**src/rtl/reg_cmd_sequencer_if.sv**
```systemverilog
// Bundle of the host command/response channels and the register map
// request port used by reg_cmd_sequencer.
//
// Handshake semantics (cmd and rsp channels): a transfer happens on a rising
// edge where valid and ready are both high. The producer holds valid and its
// payload stable until that edge. Ready may rise and fall independently of
// valid. On the register map side, a request (reg_rd_req/reg_wr_req) stays
// high until the map answers with ack_i or err_i, or until the sequencer
// gives up on the attempt.
interface reg_cmd_sequencer_if #(
    parameter int ADDR_WIDTH = 5,
    parameter int DATA_WIDTH = 8
);
    logic                  cmd_valid_i;
    logic                  cmd_ready_o;
    logic                  cmd_write_i;
    logic [ADDR_WIDTH-1:0] cmd_addr_i;
    logic [DATA_WIDTH-1:0] cmd_wdata_i;

    logic                  rsp_valid_o;
    logic                  rsp_ready_i;
    logic [DATA_WIDTH-1:0] rsp_rdata_o;
    logic [1:0]            rsp_status_o;

    logic [ADDR_WIDTH-1:0] reg_addr;
    logic                  reg_rd_req;
    logic                  reg_wr_req;
    logic [DATA_WIDTH-1:0] reg_wr_data;
    logic [DATA_WIDTH-1:0] reg_rd_data;
    logic                  ack_i;
    logic                  err_i;

    // Sequencer view.
    modport slave (
        input  cmd_valid_i, cmd_write_i, cmd_addr_i, cmd_wdata_i,
        output cmd_ready_o,
        output rsp_valid_o, rsp_rdata_o, rsp_status_o,
        input  rsp_ready_i,
        output reg_addr, reg_rd_req, reg_wr_req, reg_wr_data,
        input  reg_rd_data, ack_i, err_i
    );

    // Host plus register map view.
    modport master (
        output cmd_valid_i, cmd_write_i, cmd_addr_i, cmd_wdata_i,
        input  cmd_ready_o,
        input  rsp_valid_o, rsp_rdata_o, rsp_status_o,
        output rsp_ready_i,
        input  reg_addr, reg_rd_req, reg_wr_req, reg_wr_data,
        output reg_rd_data, ack_i, err_i
    );
endinterface

```
**src/rtl/reg_cmd_sequencer.sv**
```systemverilog
// Register command sequencer: takes one host command at a time, presents it
// to the register map, retries errored attempts, times out silent attempts
// and returns exactly one response per accepted command.
module reg_cmd_sequencer #(
    parameter int ADDR_WIDTH  = 5,
    parameter int DATA_WIDTH  = 8,
    parameter int MAX_RETRY   = 3,
    parameter int WAIT_CYCLES = 8
) (
    input  logic                 clk_i,
    input  logic                 rst_i,
    reg_cmd_sequencer_if.slave   bus,
    output logic                 busy_o,
    output logic [7:0]           err_cnt_o,
    output logic [1:0]           dbg_state_o
);
    // WAIT_CYCLES >= 2 keeps WAIT_W >= 1; MAX_RETRY = 0 still needs one bit.
    localparam int WAIT_W  = $clog2(WAIT_CYCLES);
    localparam int RETRY_W = (MAX_RETRY > 0) ? $clog2(MAX_RETRY + 1) : 1;

    localparam logic [1:0] ST_OK      = 2'b00;
    localparam logic [1:0] ST_ERR     = 2'b01;
    localparam logic [1:0] ST_TIMEOUT = 2'b10;

    typedef enum logic [1:0] {
        S_IDLE  = 2'd0,
        S_ISSUE = 2'd1,
        S_GAP   = 2'd2,
        S_RESP  = 2'd3
    } state_t;

    state_t                state_q,   state_d;
    logic                  write_q,   write_d;
    logic [ADDR_WIDTH-1:0] addr_q,    addr_d;
    logic [DATA_WIDTH-1:0] wdata_q,   wdata_d;
    logic [DATA_WIDTH-1:0] rdata_q,   rdata_d;
    logic [1:0]            status_q,  status_d;
    logic [RETRY_W-1:0]    retry_q,   retry_d;
    logic [WAIT_W-1:0]     wait_q,    wait_d;
    logic [7:0]            err_cnt_q, err_cnt_d;

    // State and holding registers, cleared by synchronous reset.
    always_ff @(posedge clk_i) begin
        if (rst_i) begin
            state_q   <= S_IDLE;
            write_q   <= 1'b0;
            addr_q    <= '0;
            wdata_q   <= '0;
            rdata_q   <= '0;
            status_q  <= ST_OK;
            retry_q   <= '0;
            wait_q    <= '0;
            err_cnt_q <= '0;
        end else begin
            state_q   <= state_d;
            write_q   <= write_d;
            addr_q    <= addr_d;
            wdata_q   <= wdata_d;
            rdata_q   <= rdata_d;
            status_q  <= status_d;
            retry_q   <= retry_d;
            wait_q    <= wait_d;
            err_cnt_q <= err_cnt_d;
        end
    end

    // Next-state logic: capture, attempt outcome priority, gap, response drain.
    always_comb begin
        state_d   = state_q;
        write_d   = write_q;
        addr_d    = addr_q;
        wdata_d   = wdata_q;
        rdata_d   = rdata_q;
        status_d  = status_q;
        retry_d   = retry_q;
        wait_d    = wait_q;
        err_cnt_d = err_cnt_q;

        case (state_q)
            S_IDLE: begin
                if (bus.cmd_valid_i) begin
                    write_d  = bus.cmd_write_i;
                    addr_d   = bus.cmd_addr_i;
                    wdata_d  = bus.cmd_wdata_i;
                    rdata_d  = '0;
                    status_d = ST_OK;
                    retry_d  = '0;
                    wait_d   = '0;
                    state_d  = S_ISSUE;
                end
            end
            S_ISSUE: begin
                // ack beats err when both arrive together.
                if (bus.ack_i) begin
                    rdata_d  = write_q ? '0 : bus.reg_rd_data;
                    status_d = ST_OK;
                    state_d  = S_RESP;
                end else if (bus.err_i) begin
                    if (retry_q == RETRY_W'(MAX_RETRY)) begin
                        status_d = ST_ERR;
                        state_d  = S_RESP;
                    end else begin
                        retry_d = retry_q + RETRY_W'(1);
                        state_d = S_GAP;
                    end
                end else if (wait_q == WAIT_W'(WAIT_CYCLES - 1)) begin
                    // A silent map is not retried.
                    status_d = ST_TIMEOUT;
                    state_d  = S_RESP;
                end else begin
                    wait_d = wait_q + WAIT_W'(1);
                end
            end
            S_GAP: begin
                // One idle cycle lets the map drop its in-flight tracking.
                wait_d  = '0;
                state_d = S_ISSUE;
            end
            S_RESP: begin
                if (bus.rsp_ready_i) begin
                    if ((status_q != ST_OK) && (err_cnt_q != 8'hFF)) begin
                        err_cnt_d = err_cnt_q + 8'd1;
                    end
                    state_d = S_IDLE;
                end
            end
            default: state_d = S_IDLE;
        endcase
    end

    // All outputs come from registers only.
    assign bus.cmd_ready_o  = (state_q == S_IDLE);
    assign bus.rsp_valid_o  = (state_q == S_RESP);
    assign bus.rsp_rdata_o  = rdata_q;
    assign bus.rsp_status_o = status_q;
    assign bus.reg_addr     = addr_q;
    assign bus.reg_wr_data  = wdata_q;
    assign bus.reg_rd_req   = (state_q == S_ISSUE) && !write_q;
    assign bus.reg_wr_req   = (state_q == S_ISSUE) && write_q;
    assign busy_o           = (state_q != S_IDLE);
    assign err_cnt_o        = err_cnt_q;
    assign dbg_state_o      = state_q;
endmodule

```
**src/flat_wrapper.sv**
```systemverilog
// flat-port wrapper written by rule: the top's interface ports become plain ports
module reg_cmd_sequencer_flat 
#(
    parameter int ADDR_WIDTH  = 5,
    parameter int DATA_WIDTH  = 8,
    parameter int MAX_RETRY   = 3,
    parameter int WAIT_CYCLES = 8
)
  (clk_i, rst_i, busy_o, err_cnt_o, dbg_state_o, bus_cmd_valid_i, bus_cmd_write_i, bus_cmd_addr_i, bus_cmd_wdata_i, bus_cmd_ready_o, bus_rsp_valid_o, bus_rsp_rdata_o, bus_rsp_status_o, bus_rsp_ready_i, bus_reg_addr, bus_reg_rd_req, bus_reg_wr_req, bus_reg_wr_data, bus_reg_rd_data, bus_ack_i, bus_err_i);
  reg_cmd_sequencer_if #(.ADDR_WIDTH(ADDR_WIDTH), .DATA_WIDTH(DATA_WIDTH)) bus_i ();
  input  logic clk_i;
  input  logic rst_i;
  output logic busy_o;
  output logic [7:0] err_cnt_o;
  output logic [1:0] dbg_state_o;
  input wire logic [$bits(bus_i.cmd_valid_i)-1:0] bus_cmd_valid_i;
  input wire logic [$bits(bus_i.cmd_write_i)-1:0] bus_cmd_write_i;
  input wire logic [$bits(bus_i.cmd_addr_i)-1:0] bus_cmd_addr_i;
  input wire logic [$bits(bus_i.cmd_wdata_i)-1:0] bus_cmd_wdata_i;
  output wire logic [$bits(bus_i.cmd_ready_o)-1:0] bus_cmd_ready_o;
  output wire logic [$bits(bus_i.rsp_valid_o)-1:0] bus_rsp_valid_o;
  output wire logic [$bits(bus_i.rsp_rdata_o)-1:0] bus_rsp_rdata_o;
  output wire logic [$bits(bus_i.rsp_status_o)-1:0] bus_rsp_status_o;
  input wire logic [$bits(bus_i.rsp_ready_i)-1:0] bus_rsp_ready_i;
  output wire logic [$bits(bus_i.reg_addr)-1:0] bus_reg_addr;
  output wire logic [$bits(bus_i.reg_rd_req)-1:0] bus_reg_rd_req;
  output wire logic [$bits(bus_i.reg_wr_req)-1:0] bus_reg_wr_req;
  output wire logic [$bits(bus_i.reg_wr_data)-1:0] bus_reg_wr_data;
  input wire logic [$bits(bus_i.reg_rd_data)-1:0] bus_reg_rd_data;
  input wire logic [$bits(bus_i.ack_i)-1:0] bus_ack_i;
  input wire logic [$bits(bus_i.err_i)-1:0] bus_err_i;
  assign bus_i.cmd_valid_i = bus_cmd_valid_i;
  assign bus_i.cmd_write_i = bus_cmd_write_i;
  assign bus_i.cmd_addr_i = bus_cmd_addr_i;
  assign bus_i.cmd_wdata_i = bus_cmd_wdata_i;
  assign bus_cmd_ready_o = bus_i.cmd_ready_o;
  assign bus_rsp_valid_o = bus_i.rsp_valid_o;
  assign bus_rsp_rdata_o = bus_i.rsp_rdata_o;
  assign bus_rsp_status_o = bus_i.rsp_status_o;
  assign bus_i.rsp_ready_i = bus_rsp_ready_i;
  assign bus_reg_addr = bus_i.reg_addr;
  assign bus_reg_rd_req = bus_i.reg_rd_req;
  assign bus_reg_wr_req = bus_i.reg_wr_req;
  assign bus_reg_wr_data = bus_i.reg_wr_data;
  assign bus_i.reg_rd_data = bus_reg_rd_data;
  assign bus_i.ack_i = bus_ack_i;
  assign bus_i.err_i = bus_err_i;
  reg_cmd_sequencer #(.ADDR_WIDTH(ADDR_WIDTH), .DATA_WIDTH(DATA_WIDTH), .MAX_RETRY(MAX_RETRY), .WAIT_CYCLES(WAIT_CYCLES)) u_core (.clk_i(clk_i), .rst_i(rst_i), .bus(bus_i), .busy_o(busy_o), .err_cnt_o(err_cnt_o), .dbg_state_o(dbg_state_o));
endmodule
```
**config.mk**
```make
export PLATFORM = asap7
export DESIGN_NAME = reg_cmd_sequencer_flat
export DESIGN_NICKNAME = d
export VERILOG_FILES = /design/src/rtl/reg_cmd_sequencer_if.sv /design/src/rtl/reg_cmd_sequencer.sv /design/src/flat_wrapper.sv
export SDC_FILE = /design/constraint.sdc
export NUM_CORES = 1
export LEC_CHECK = 0
export ABC_AREA = 1
export ABC_CLOCK_PERIOD_IN_PS = 370
export BUFFER_PORTS_ARGS = -buffer_cell BUFx2_ASAP7_75t_R
export CAP_MARGIN = 0
export CORE_UTILIZATION = 35
export CORNER = WC
export DETAILED_ROUTE_END_ITERATION = 10
export PLACE_DENSITY = 0.64
export SLEW_MARGIN = 20
export SYNTH_ARGS = -nofsm -noshare
export SYNTH_HDL_FRONTEND = slang
export SYNTH_SLANG_ARGS = --single-unit
export TNS_END_PERCENT = 30
```
**constraint.sdc**
```tcl
# times in ps, capacitances in fF
create_clock -name clk_i -period 370 [get_ports clk_i]
set_clock_uncertainty 15 [all_clocks]
set_input_delay 37 -clock clk_i [delete_from_list [all_inputs] [get_ports clk_i]]
set_output_delay 37 -clock clk_i [all_outputs]
set_load 0.5 [all_outputs]
```
# Yosys cells after proc, flatten, opt, wreduce, memory -nomap -nowiden
# Index checks and enable logic that the tools add are counted.
[word_totals]
reg_bits = 39
output_inout_bits = 38
[classes]
add_sub_neg = 3
eq_ne = 16
muxes = 26
reduce_logical = 16
[op_table]
columns = ["operator", "n"]
rows = [
  ["$mux 2", 13],
  ["$mux 8", 3],
  ["$pmux 8 s2", 1],
  ["$ne 2x2->1 const B", 7],
  ["$mux 3", 4],
  ["$reduce_and 5->1", 2],
  ["$pmux 3 s3", 1],
  ["$reduce_and 3->1", 3],
  ["$add 8x1->8 const B", 1],
  ["$ne 4x3->1 const B", 2],
  ["$ne 8x8->1 const B", 1],
  ["$pmux 2 s2", 2],
  ["$pmux 2 s4", 1],
  ["$eq 2x2->1 const B", 3],
  ["$reduce_bool 2->1", 3],
  ["$reduce_and 4->1", 1],
  ["$add 3x1->3 const B", 1],
  ["$eq 3x3->1 const B", 1],
  ["$logic_and 1x1->1", 3],
  ["$reduce_bool 3->1", 1],
  ["$add 2x1->2 const B", 1],
  ["$eq 2x1->1 const B", 1],
  ["$logic_not 2->1", 1],
  ["$ne 2x1->1 const B", 1],
  ["other kinds (3)", 3],
]

# Longest topological paths before layout
# Gate-level depths: netlist of the first run.
[depth]
ltp_word = 5
mapped_depth = 7
depth_no_buf = 6

# Worst setup path before layout of the first run
# OpenSTA, ideal clock, no wires.
[synth_timing]
path_type = "flip-flop to flip-flop"
startpoint = "register u_core.err_cnt_q[0], in the netlist u_core.err_cnt_o[0]"
endpoint = "register u_core.err_cnt_q[6], in the netlist u_core.err_cnt_o[6]"
setup_ps = 30.0
arrival_ps = 298.8
required_ps = 325.0
slack_ps = 26.2
stages_incl_launch_ff = 7
path_buffers = 0
synth_period_minus_slack_ps = 343.8
path_cell_list = "DFFHQNx1 > NOR2x2 > NAND2x1 > NOR2x1 > NOR2x2 > OAI21x1 > NOR2x1"
[synth_between]
elab_chain_cells = 3
word_cells_on_any_way = 4
[synth_rtl]
columns = ["item", "line", "source"]
rows = [
  ["start: declaration", "reg_cmd_sequencer.sv:40", "logic [7:0] err_cnt_q, err_cnt_d;"],
  ["start signal: assignment", "reg_cmd_sequencer.sv:63", "err_cnt_q <= err_cnt_d;"],
  ["branches (longest 3 deep; another with $add 8x1->8)", "--", ""],
]
# Parallel ways; which one is timed is not known.
# A chain may end at the register's enable or synchronous reset.

# Worst setup path in the final report of the first run
[layout_timing]
startpoint = "register u_core.state_q[0], in the netlist u_core.dbg_state_o[0]"
endpoint = "register u_core.wdata_q[2], in the netlist u_core.bus.reg_wr_data[2]"
[layout_between]
elab_chain_cells = 2
[layout_rtl]
columns = ["item", "line", "source"]
rows = [
  ["start: declaration", "reg_cmd_sequencer.sv:32", "state_t state_q, state_d;"],
  ["start signal: assignment", "reg_cmd_sequencer.sv:55", "state_q <= state_d;"],
  ["$logic_not 2->1", "reg_cmd_sequencer.sv:79", "case (state_q)"],
  ["$reduce_and 2->1 (no line)", "--", ""],
  ["end signal: assignment", "reg_cmd_sequencer.sv:58", "wdata_q <= wdata_d;"],
  ["end: declaration", "reg_cmd_sequencer.sv:35", "logic [DATA_WIDTH-1:0] wdata_q, wdata_d;"],
]
# No other way between the ends.

==> metrics.csv, run 1 <==
stage,metric,value,unit
placement,place_congestion,0.535,
worst_setup_path,crit_required,414,ps
clocking,cts_buffer_depth,2,
finish,multi_input_area,16.5,um2
sta,period_minus_slack,362,ps
worst_setup_path,reg2reg_to,u_core.bus.reg_wr_data[2]$_SDFFE_PP0P_,
grt,grt_start_max_net_pins,20,
route,dr.pass1.iters,2,
grt,track_usage,6.06,%
grt,grt_pass1_vias,2486,
power_and_ir_drop,powerDensity,5320,mW/mm2
logic_synthesis,ys_types,25,
sta,setup_viol,0,
worst_setup_path,crit_arrival,406,ps
sta,whs,5.45,ps
logic_synthesis,ys_ff_latch,39,
sta,rsz0062_at_grt,true,
sta,fin_ws,7.68,ps
finish,area_growth,34.4,%
placement,pre_cts_ws,22.5,ps
sta,worstMarginPinSlew,181,ps
sta,finalHoldViolCount,0,
power_and_ir_drop,p_leak,528,nW
job,max-cap-violations,0,
clocking,cts.clk_slew.worst_paths,54,ps
finish,post-route-util,49.2,%
floorplanning,coreArea,86.8,um2
clocking,cts_max_level,2,
clocking,cts_tree,built,
clocking,ctsRootBufferMaster,BUFx2,
route,vias,2477,
finish,stdcell_count,453,
finish,fillerInstances,474,
route,wl_per_cell,1.41,um
logic_synthesis,synth_area_leaders,"DFFHQNx1, OA21x2, AOI21x1",
finish,seq_area,11.4,um2
floorplanning,die_h,11.5,um
sta,relSlewSlack,43.4,%
logic_synthesis,synth_area,31.7,um2
grt,grt-ovfl-total,0,
logic_synthesis,netlist.area_leader.share,35.8,%
floorplanning,die_x,11.5,um
floorplanning,rows,34,
route,wirelength,639,um
placement,place_inst,399,
logic_synthesis,async_flop_share,0,%
route,drc,0,
status,outcome,"complete, no violations",
route,ant_nets,0,
worst_setup_path,cp-end-kind,flop,
logic_synthesis,yosysWarningCount,1,
floorplanning,initial_core_util,36.6,%
placement,portBuffers,65,
route,via_per_inst,5.47,
min_path,holdPathStages,4,
logic_synthesis,ys.flop_type,DFFHQNx1,
sta,fmax,2760,MHz
finish,antenna_cells,0,
logic_synthesis,yosysSeqAreaShare,35.8,%
min_path,holdPathEnd,u_core.retry_q[1]$_SDFFE_PP0P_,
grt,grt_pass1_wl,1070,um
finish,drive_gt1_share,47.8,%
logic_synthesis,synth_area_leader_cell,DFFHQNx1,
clocking,numCtsBuffers,5,
logic_synthesis,avgSynthCellArea,0.121,um2
sta,post-route-period-util,97.9,%
placement,post-dp-hpwl,480,um
worst_setup_path,r2r-start,u_core.dbg_state_o[0]$_SDFFE_PP0P_,
worst_setup_path,startpoint_type,flop,
logic_synthesis,synth_nets,291,
worst_setup_path,r2r_setup_slack,8,ps
logic_synthesis,synth.most_common_cell,INVx1,
worst_setup_path,crit_type,flop to flop,
finish,nets,413,
clocking,clkSinkCount,39,
worst_setup_path,r2r_cells,6,
sta,slew_viol_final,0,
min_path,holdCritPathClass,input port to flop,
sta,final.setup.tns,0,ps
floorplanning,ios,66,
clocking,clk_latency,79,ps
worst_setup_path,crit_path_max_fanout,12,
route,drt_iter0_drc,32,
min_path,min-delay-start,bus_cmd_valid_i,
power_and_ir_drop,vdd_ir_drop_max,1720,uV
logic_synthesis,synthesis.instances,263,
logic_synthesis,synth_commonest_cells,"INVx1, DFFHQNx1, OA21x2",
floorplanning,fp.dieArea,133,um2
-- repair_timing --
item,4_1_cts,5_1_grt
hold endpoints to repair,25,0
pin swaps,1,3
endpoints found under the setup margin,2,11
hold buffers,38,0
cloned,0,0
setup buffers,5,4
resized for setup,3,7
-- power breakdown --
group	switching, mW	total [mW]	internal, mW
Sequential	0.00238	0.110	0.107
Combinational	0.0356	0.0724	0.0363
Clock	0.0309	0.0447	0.0138
Total	0.0689	0.227	0.158
-- through the flow --
step / total power, mW / area (um2)
2_1_floorplan: 0.161 / 31.7
5_1_grt: 0.236 / 42.7
3_3_place_gp: 0.176 / 38.4
3_5_place_dp: 0.176 / 38.4
6_report: 0.227 / 42.7
4_1_cts: 0.226 / 42.2
-- final cells by class --
| cell class | count | share of cell area (%) |
|---|---|---|
| multi-input cells | 154 | 38.7 |
| flip-flops and latches | 39 | 26.6 |
| repair buffers | 126 | 22.3 |
| inverters | 59 | 6.49 |
| well taps | 68 | 4.65 |
| clock buffers | 6 | 1.02 |
| clock inverters | 1 | 0.171 |
-- layout by cell type (no fill, tap or decap), types with 2 or more instances in the layout --
| cell type | Yosys | routed |
|---|---|---|
| NOR2x2 | 4 | 4 |
| NOR2x1 | 21 | 21 |
| XOR2x2 | 3 | 3 |
| NAND2x1 | 29 | 29 |
| INVx1 | 54 | 52 |
| INVx3 | 2 | 2 |
| NAND3x1 | 6 | 6 |
| OA21x2 | 32 | 32 |
| NOR3x1 | 3 | 3 |
| DFFHQNx1 | 39 | 39 |
| BUFx3 | 1 | 4 |
| AO21x1 | 4 | 4 |
| BUFx6f | 2 | 4 |
| AOI21x1 | 24 | 24 |
| OR4x1 | 8 | 8 |
| INVx2 | 2 | 4 |
| AND2x2 | 2 | 2 |
| BUFx2 | 7 | 124 |
| OAI21x1 | 14 | 14 |
-- worst max-delay path by stage --
stage                                        from                                      to  cells after the start  slack (ps)
4_1_cts        u_core.dbg_state_o[1]$_SDFFE_PP0P_                          bus_reg_rd_req                      5           4
3_3_place_gp     u_core.err_cnt_o[1]$_SDFFE_PP0P_        u_core.err_cnt_o[6]$_SDFFE_PP0P_                      6          26
6_report       u_core.dbg_state_o[0]$_SDFFE_PP0P_  u_core.bus.reg_wr_data[2]$_SDFFE_PP0P_                      6           8
5_1_grt        u_core.dbg_state_o[1]$_SDFFE_PP0P_                          bus_reg_rd_req                      5          -2
2_1_floorplan    u_core.err_cnt_o[0]$_SDFFE_PP0P_        u_core.err_cnt_o[6]$_SDFFE_PP0P_                      6          26
3_5_place_dp     u_core.err_cnt_o[1]$_SDFFE_PP0P_        u_core.err_cnt_o[5]$_SDFFE_PP0P_                      6          23
-- sequential cells by signal, indices dropped and copies added, names as in the netlist --
| register | flops |
|---|---|
| u_core.bus.rsp_status_o | 2 |
| u_core.wait_q | 3 |
| u_core.bus.reg_wr_data | 8 |
| u_core.err_cnt_o | 8 |
| u_core.bus.rsp_rdata_o | 8 |
| u_core.bus.reg_addr | 5 |
| u_core.retry_q | 2 |
| u_core.write_q | 1 |
| u_core.dbg_state_o | 2 |
-- critical path, stage by stage (launching register included) --
cell and delay [ps]:
DFFHQNx1 90, BUFx6f 33, BUFx3 27, AND3x4 45
BUFx2 55, OA21x2 45, OA21x2 31
-- per-layer routing --
layer | up-vias | global-route usage, % | routed length (um)
M2 | 1265 | 12.7 | 250
M5 | 0 | 1.95 | 23
M4 | 29 | 3.56 | 69
M3 | 121 | 11.5 | 295
M7 | - | 0 | 0
M6 | 0 | 0 | 0
M1 | 1062 | - | -
-- cell families (layout without fill, tap and decap cells) --
family	Yosys count	after routing	synth area share, %
compound gates	74	74	25.4
xor+xnor	3	3	1.52
simple gates	77	77	25.1
flops	39	39	35.8
buf+inv	70	192	12.2
No activity file was read; power rests on OpenSTA's default activity.
==> inputs of run 2 (changes only) <==
--- a/config.mk
+++ b/config.mk
@@ -9,10 +9,10 @@
 export ABC_CLOCK_PERIOD_IN_PS = 370
 export BUFFER_PORTS_ARGS = -buffer_cell BUFx2_ASAP7_75t_R
 export CAP_MARGIN = 0
-export CORE_UTILIZATION = 35
+export CORE_UTILIZATION = 54
 export CORNER = WC
 export DETAILED_ROUTE_END_ITERATION = 10
-export PLACE_DENSITY = 0.64
+export PLACE_DENSITY = 0.88
 export SLEW_MARGIN = 20
 export SYNTH_ARGS = -nofsm -noshare
 export SYNTH_HDL_FRONTEND = slang
==> run 2 against run 1 <==
Compared with the run above:
- the run now ends with setup timing unresolved
- via count grew 3.3%
- sequential share of layout area is essentially flat
- utilization grew 25 points
- wire length grew 4.2%
- setup slack lost 9.9 ps
- largest power group unchanged
- sequential power is essentially flat
- count of clock-buffer cells in the layout is the same
- first-iteration DRC count grew 78%
==> metrics.csv, run 2 (synthesis gave the netlist of run 1 again) <==
stage,metric,value,unit,change
clocking,clk_latency,82,ps,+3 ps
route,drc,0,,unchanged
clocking,clkSinkCount,39,,unchanged
placement,portBuffers,65,,unchanged
finish,final_area,42.6,um2,about the same
placement,placed_area,38.1,um2,-0.95%
finish,area_growth,34.4,%,about the same
clocking,cts_max_level,2,,unchanged
floorplanning,coreArea,57.6,um2,-34%
worst_setup_path,cp_common_cell,BUFx3,,
finish,final_common_cell,BUFx2,,
sta,finalHoldViolCount,0,,unchanged
sta,worstMarginPinSlew,171,ps,-9.54 ps
finish,nets,416,,+0.73%
sta,relSlewSlack,46.4,%,+3.0 points
sta,rsz0062_at_grt,true,,
sta,slew_viol_final,0,,unchanged
placement,post-dp-hpwl,470,um,-2.1%
finish,post-route-util,74.1,%,+25 points
worst_setup_path,crit_arrival,320,ps,-86 ps
finish,antenna_cells,0,,unchanged
worst_setup_path,critPathMaxStageDelay,93,ps,+3 ps
sta,post-route-period-util,101,%,+2.7 points
status,violations,setup timing,,
sta,period_minus_slack,372,ps,+9.90 ps
route,wirelength,666,um,+4.2%
worst_setup_path,r2r_setup_slack,-0.6,ps,-8 ps
grt,track_usage,9.44,%,+3.4 points
min_path,holdCritPathClass,input port to flop,,
worst_setup_path,cp-end-kind,primary output,,
clocking,cts_buffer_depth,2,,unchanged
finish,multi_input_area,16.6,um2,+0.35%
clocking,numCtsBuffers,5,,unchanged
route,vias,2559,,+3.3%
grt,grt_start_max_net_pins,20,,unchanged
route,m4_length,63,um,-8.7%
route,wl_m3,353,um,+20%
worst_setup_path,path_cells,BUFx3 -> INVx4 -> NAND2x2 -> BUFx6f -> NOR2x1 -> BUFx3,,
sta,fin_ws,-2.22,ps,-9.90 ps
grt,grt_pass1_vias,2568,,+3.3%
min_path,min-delay-start,bus_cmd_valid_i,,
grt,grt-ovfl-total,0,,unchanged
finish,drive_gt1_share,48.6,%,+0.79 points
route,dr.pass1.iters,2,,unchanged
finish,seq_area,11.4,um2,unchanged
sta,setup_viol,3,,+3
route,ant_nets,0,,unchanged
finish,layout_common_cells,"BUFx2, INVx1, DFFHQNx1",,
job,max-cap-violations,0,,unchanged
route,wirelength_m2,218,um,-13%
placement,place_congestion,0.545,,+2.0%
finish,fillerInstances,290,,-39%
grt,grt_pass1_wl,1110,um,+3.4%
floorplanning,die_h,9.67,um,-16%
finish,stdcell_count,445,,-1.8%
status,outcome,finished with violations,,
floorplanning,ios,66,,unchanged
power_and_ir_drop,powerDensity,5550,mW/mm2,+4.3%
floorplanning,die_x,9.67,um,-16%
worst_setup_path,reg2reg_to,u_core.bus.rsp_rdata_o[6]$_SDFFE_PP0P_,,
route,wl_per_cell,1.50,um,+6.1%
min_path,holdPathEnd,u_core.retry_q[1]$_SDFFE_PP0P_,,
worst_setup_path,crit_type,flop to primary output,,
power_and_ir_drop,vdd_ir_drop_max,2130,uV,+24%
route,via_per_inst,5.75,,+5.2%
placement,place_inst,388,,-2.8%
power_and_ir_drop,p_leak,533,nW,+0.97%
floorplanning,initial_core_util,55.1,%,+19 points
floorplanning,rows,28,,-18%
clocking,cts_tree,built,,
route,drt_iter0_drc,57,,+78%
worst_setup_path,crit_path_top_delay_cell,DFFHQNx1,,
clocking,cts.clk_slew.worst_paths,63,ps,+9 ps
worst_setup_path,r2r-start,u_core.dbg_state_o[1]$_SDFFE_PP0P_,,
min_path,holdPathStages,4,,unchanged
worst_setup_path,crit_required,318,ps,-96 ps
worst_setup_path,crit_path_start,u_core.dbg_state_o[0]$_SDFFE_PP0P_,,
worst_setup_path,crit_path_max_fanout,4,,-8
sta,fmax,2690,MHz,-2.7%
worst_setup_path,startpoint_type,flop,,
floorplanning,fp.dieArea,93.4,um2,-30%
clocking,ctsRootBufferMaster,BUFx2,,
worst_setup_path,r2r_cells,7,,+1
## run 2: changes by cell type in the layout (fill, tap and decap cells not counted), sizes merged
cell | previous run | this run
INV | 60 | 61
BUF | 132 | 135
## run 2: worst max path at each step
| stage | to | slack (ps) | cells past startpoint |
|---|---|---|---|
| 2_1_floorplan | u_core.err_cnt_o[6]$_SDFFE_PP0P_ | 26 | 6 |
| 3_3_place_gp | u_core.err_cnt_o[6]$_SDFFE_PP0P_ | 13 | 7 |
| 3_5_place_dp | u_core.err_cnt_o[6]$_SDFFE_PP0P_ | 5 | 7 |
| 4_1_cts | bus_rsp_valid_o | -1 | 4 |
| 5_1_grt | bus_reg_wr_req | -16 | 6 |
| 6_report | bus_reg_wr_req | -2 | 6 |
## run 2: routing by layer
metal	vias to the layer above	part of all wire, %	GRT usage [%]
M7	-	0	0
M6	0	0	0
M5	0	4.5	3.41
M4	38	9.5	3.72
M3	136	53	20.3
M2	1316	33	18.3
M1	1069	-	-
## run 2: layout make-up
class,instances,share of cell area [%]
clock buffers,6,1.13
clock inverters,2,0.444
inverters,59,6.43
multi-input cells,154,38.8
flip-flops and latches,39,26.7
well taps,56,3.83
repair buffers,129,22.7
## run 2: where the power goes
group | internal [mW] | leakage, nW | total (mW) | switching (mW)
sequential | 0.108 | 103 | 0.110 | 0.00248
clock | 0.0174 | 9.78 | 0.0529 | 0.0354
combinational | 0.0367 | 420 | 0.0736 | 0.0365
## run 2: through the flow
stage	setup TNS (ps)	setup WS, ps	hold slack [ps]	total power [mW]
after global routing	-89.5	-15.7	0.423	0.244
after CTS	-1.32	-1.03	2.51	0.235
after global placement	0	12.7	64.4	0.175
after detailed placement	0	4.59	64.8	0.176
final	-4.70	-2.22	4.64	0.237
after floorplan	0	26.2	39.1	0.161
## run 2: repair_timing
item	in CTS	in global routing
setup endpoints to repair	9	18
pin swaps	2	3
resized for setup	8	6
setup buffers	8	3
endpoints found under the hold margin	25	0
hold buffers	38	0
## run 2: worst max-delay path: cells and delay by family, from the launching register on
family | cells | cell delay (ps)
buf+inv | 4 | 110
simple gates | 2 | 34
flops | 1 | 93
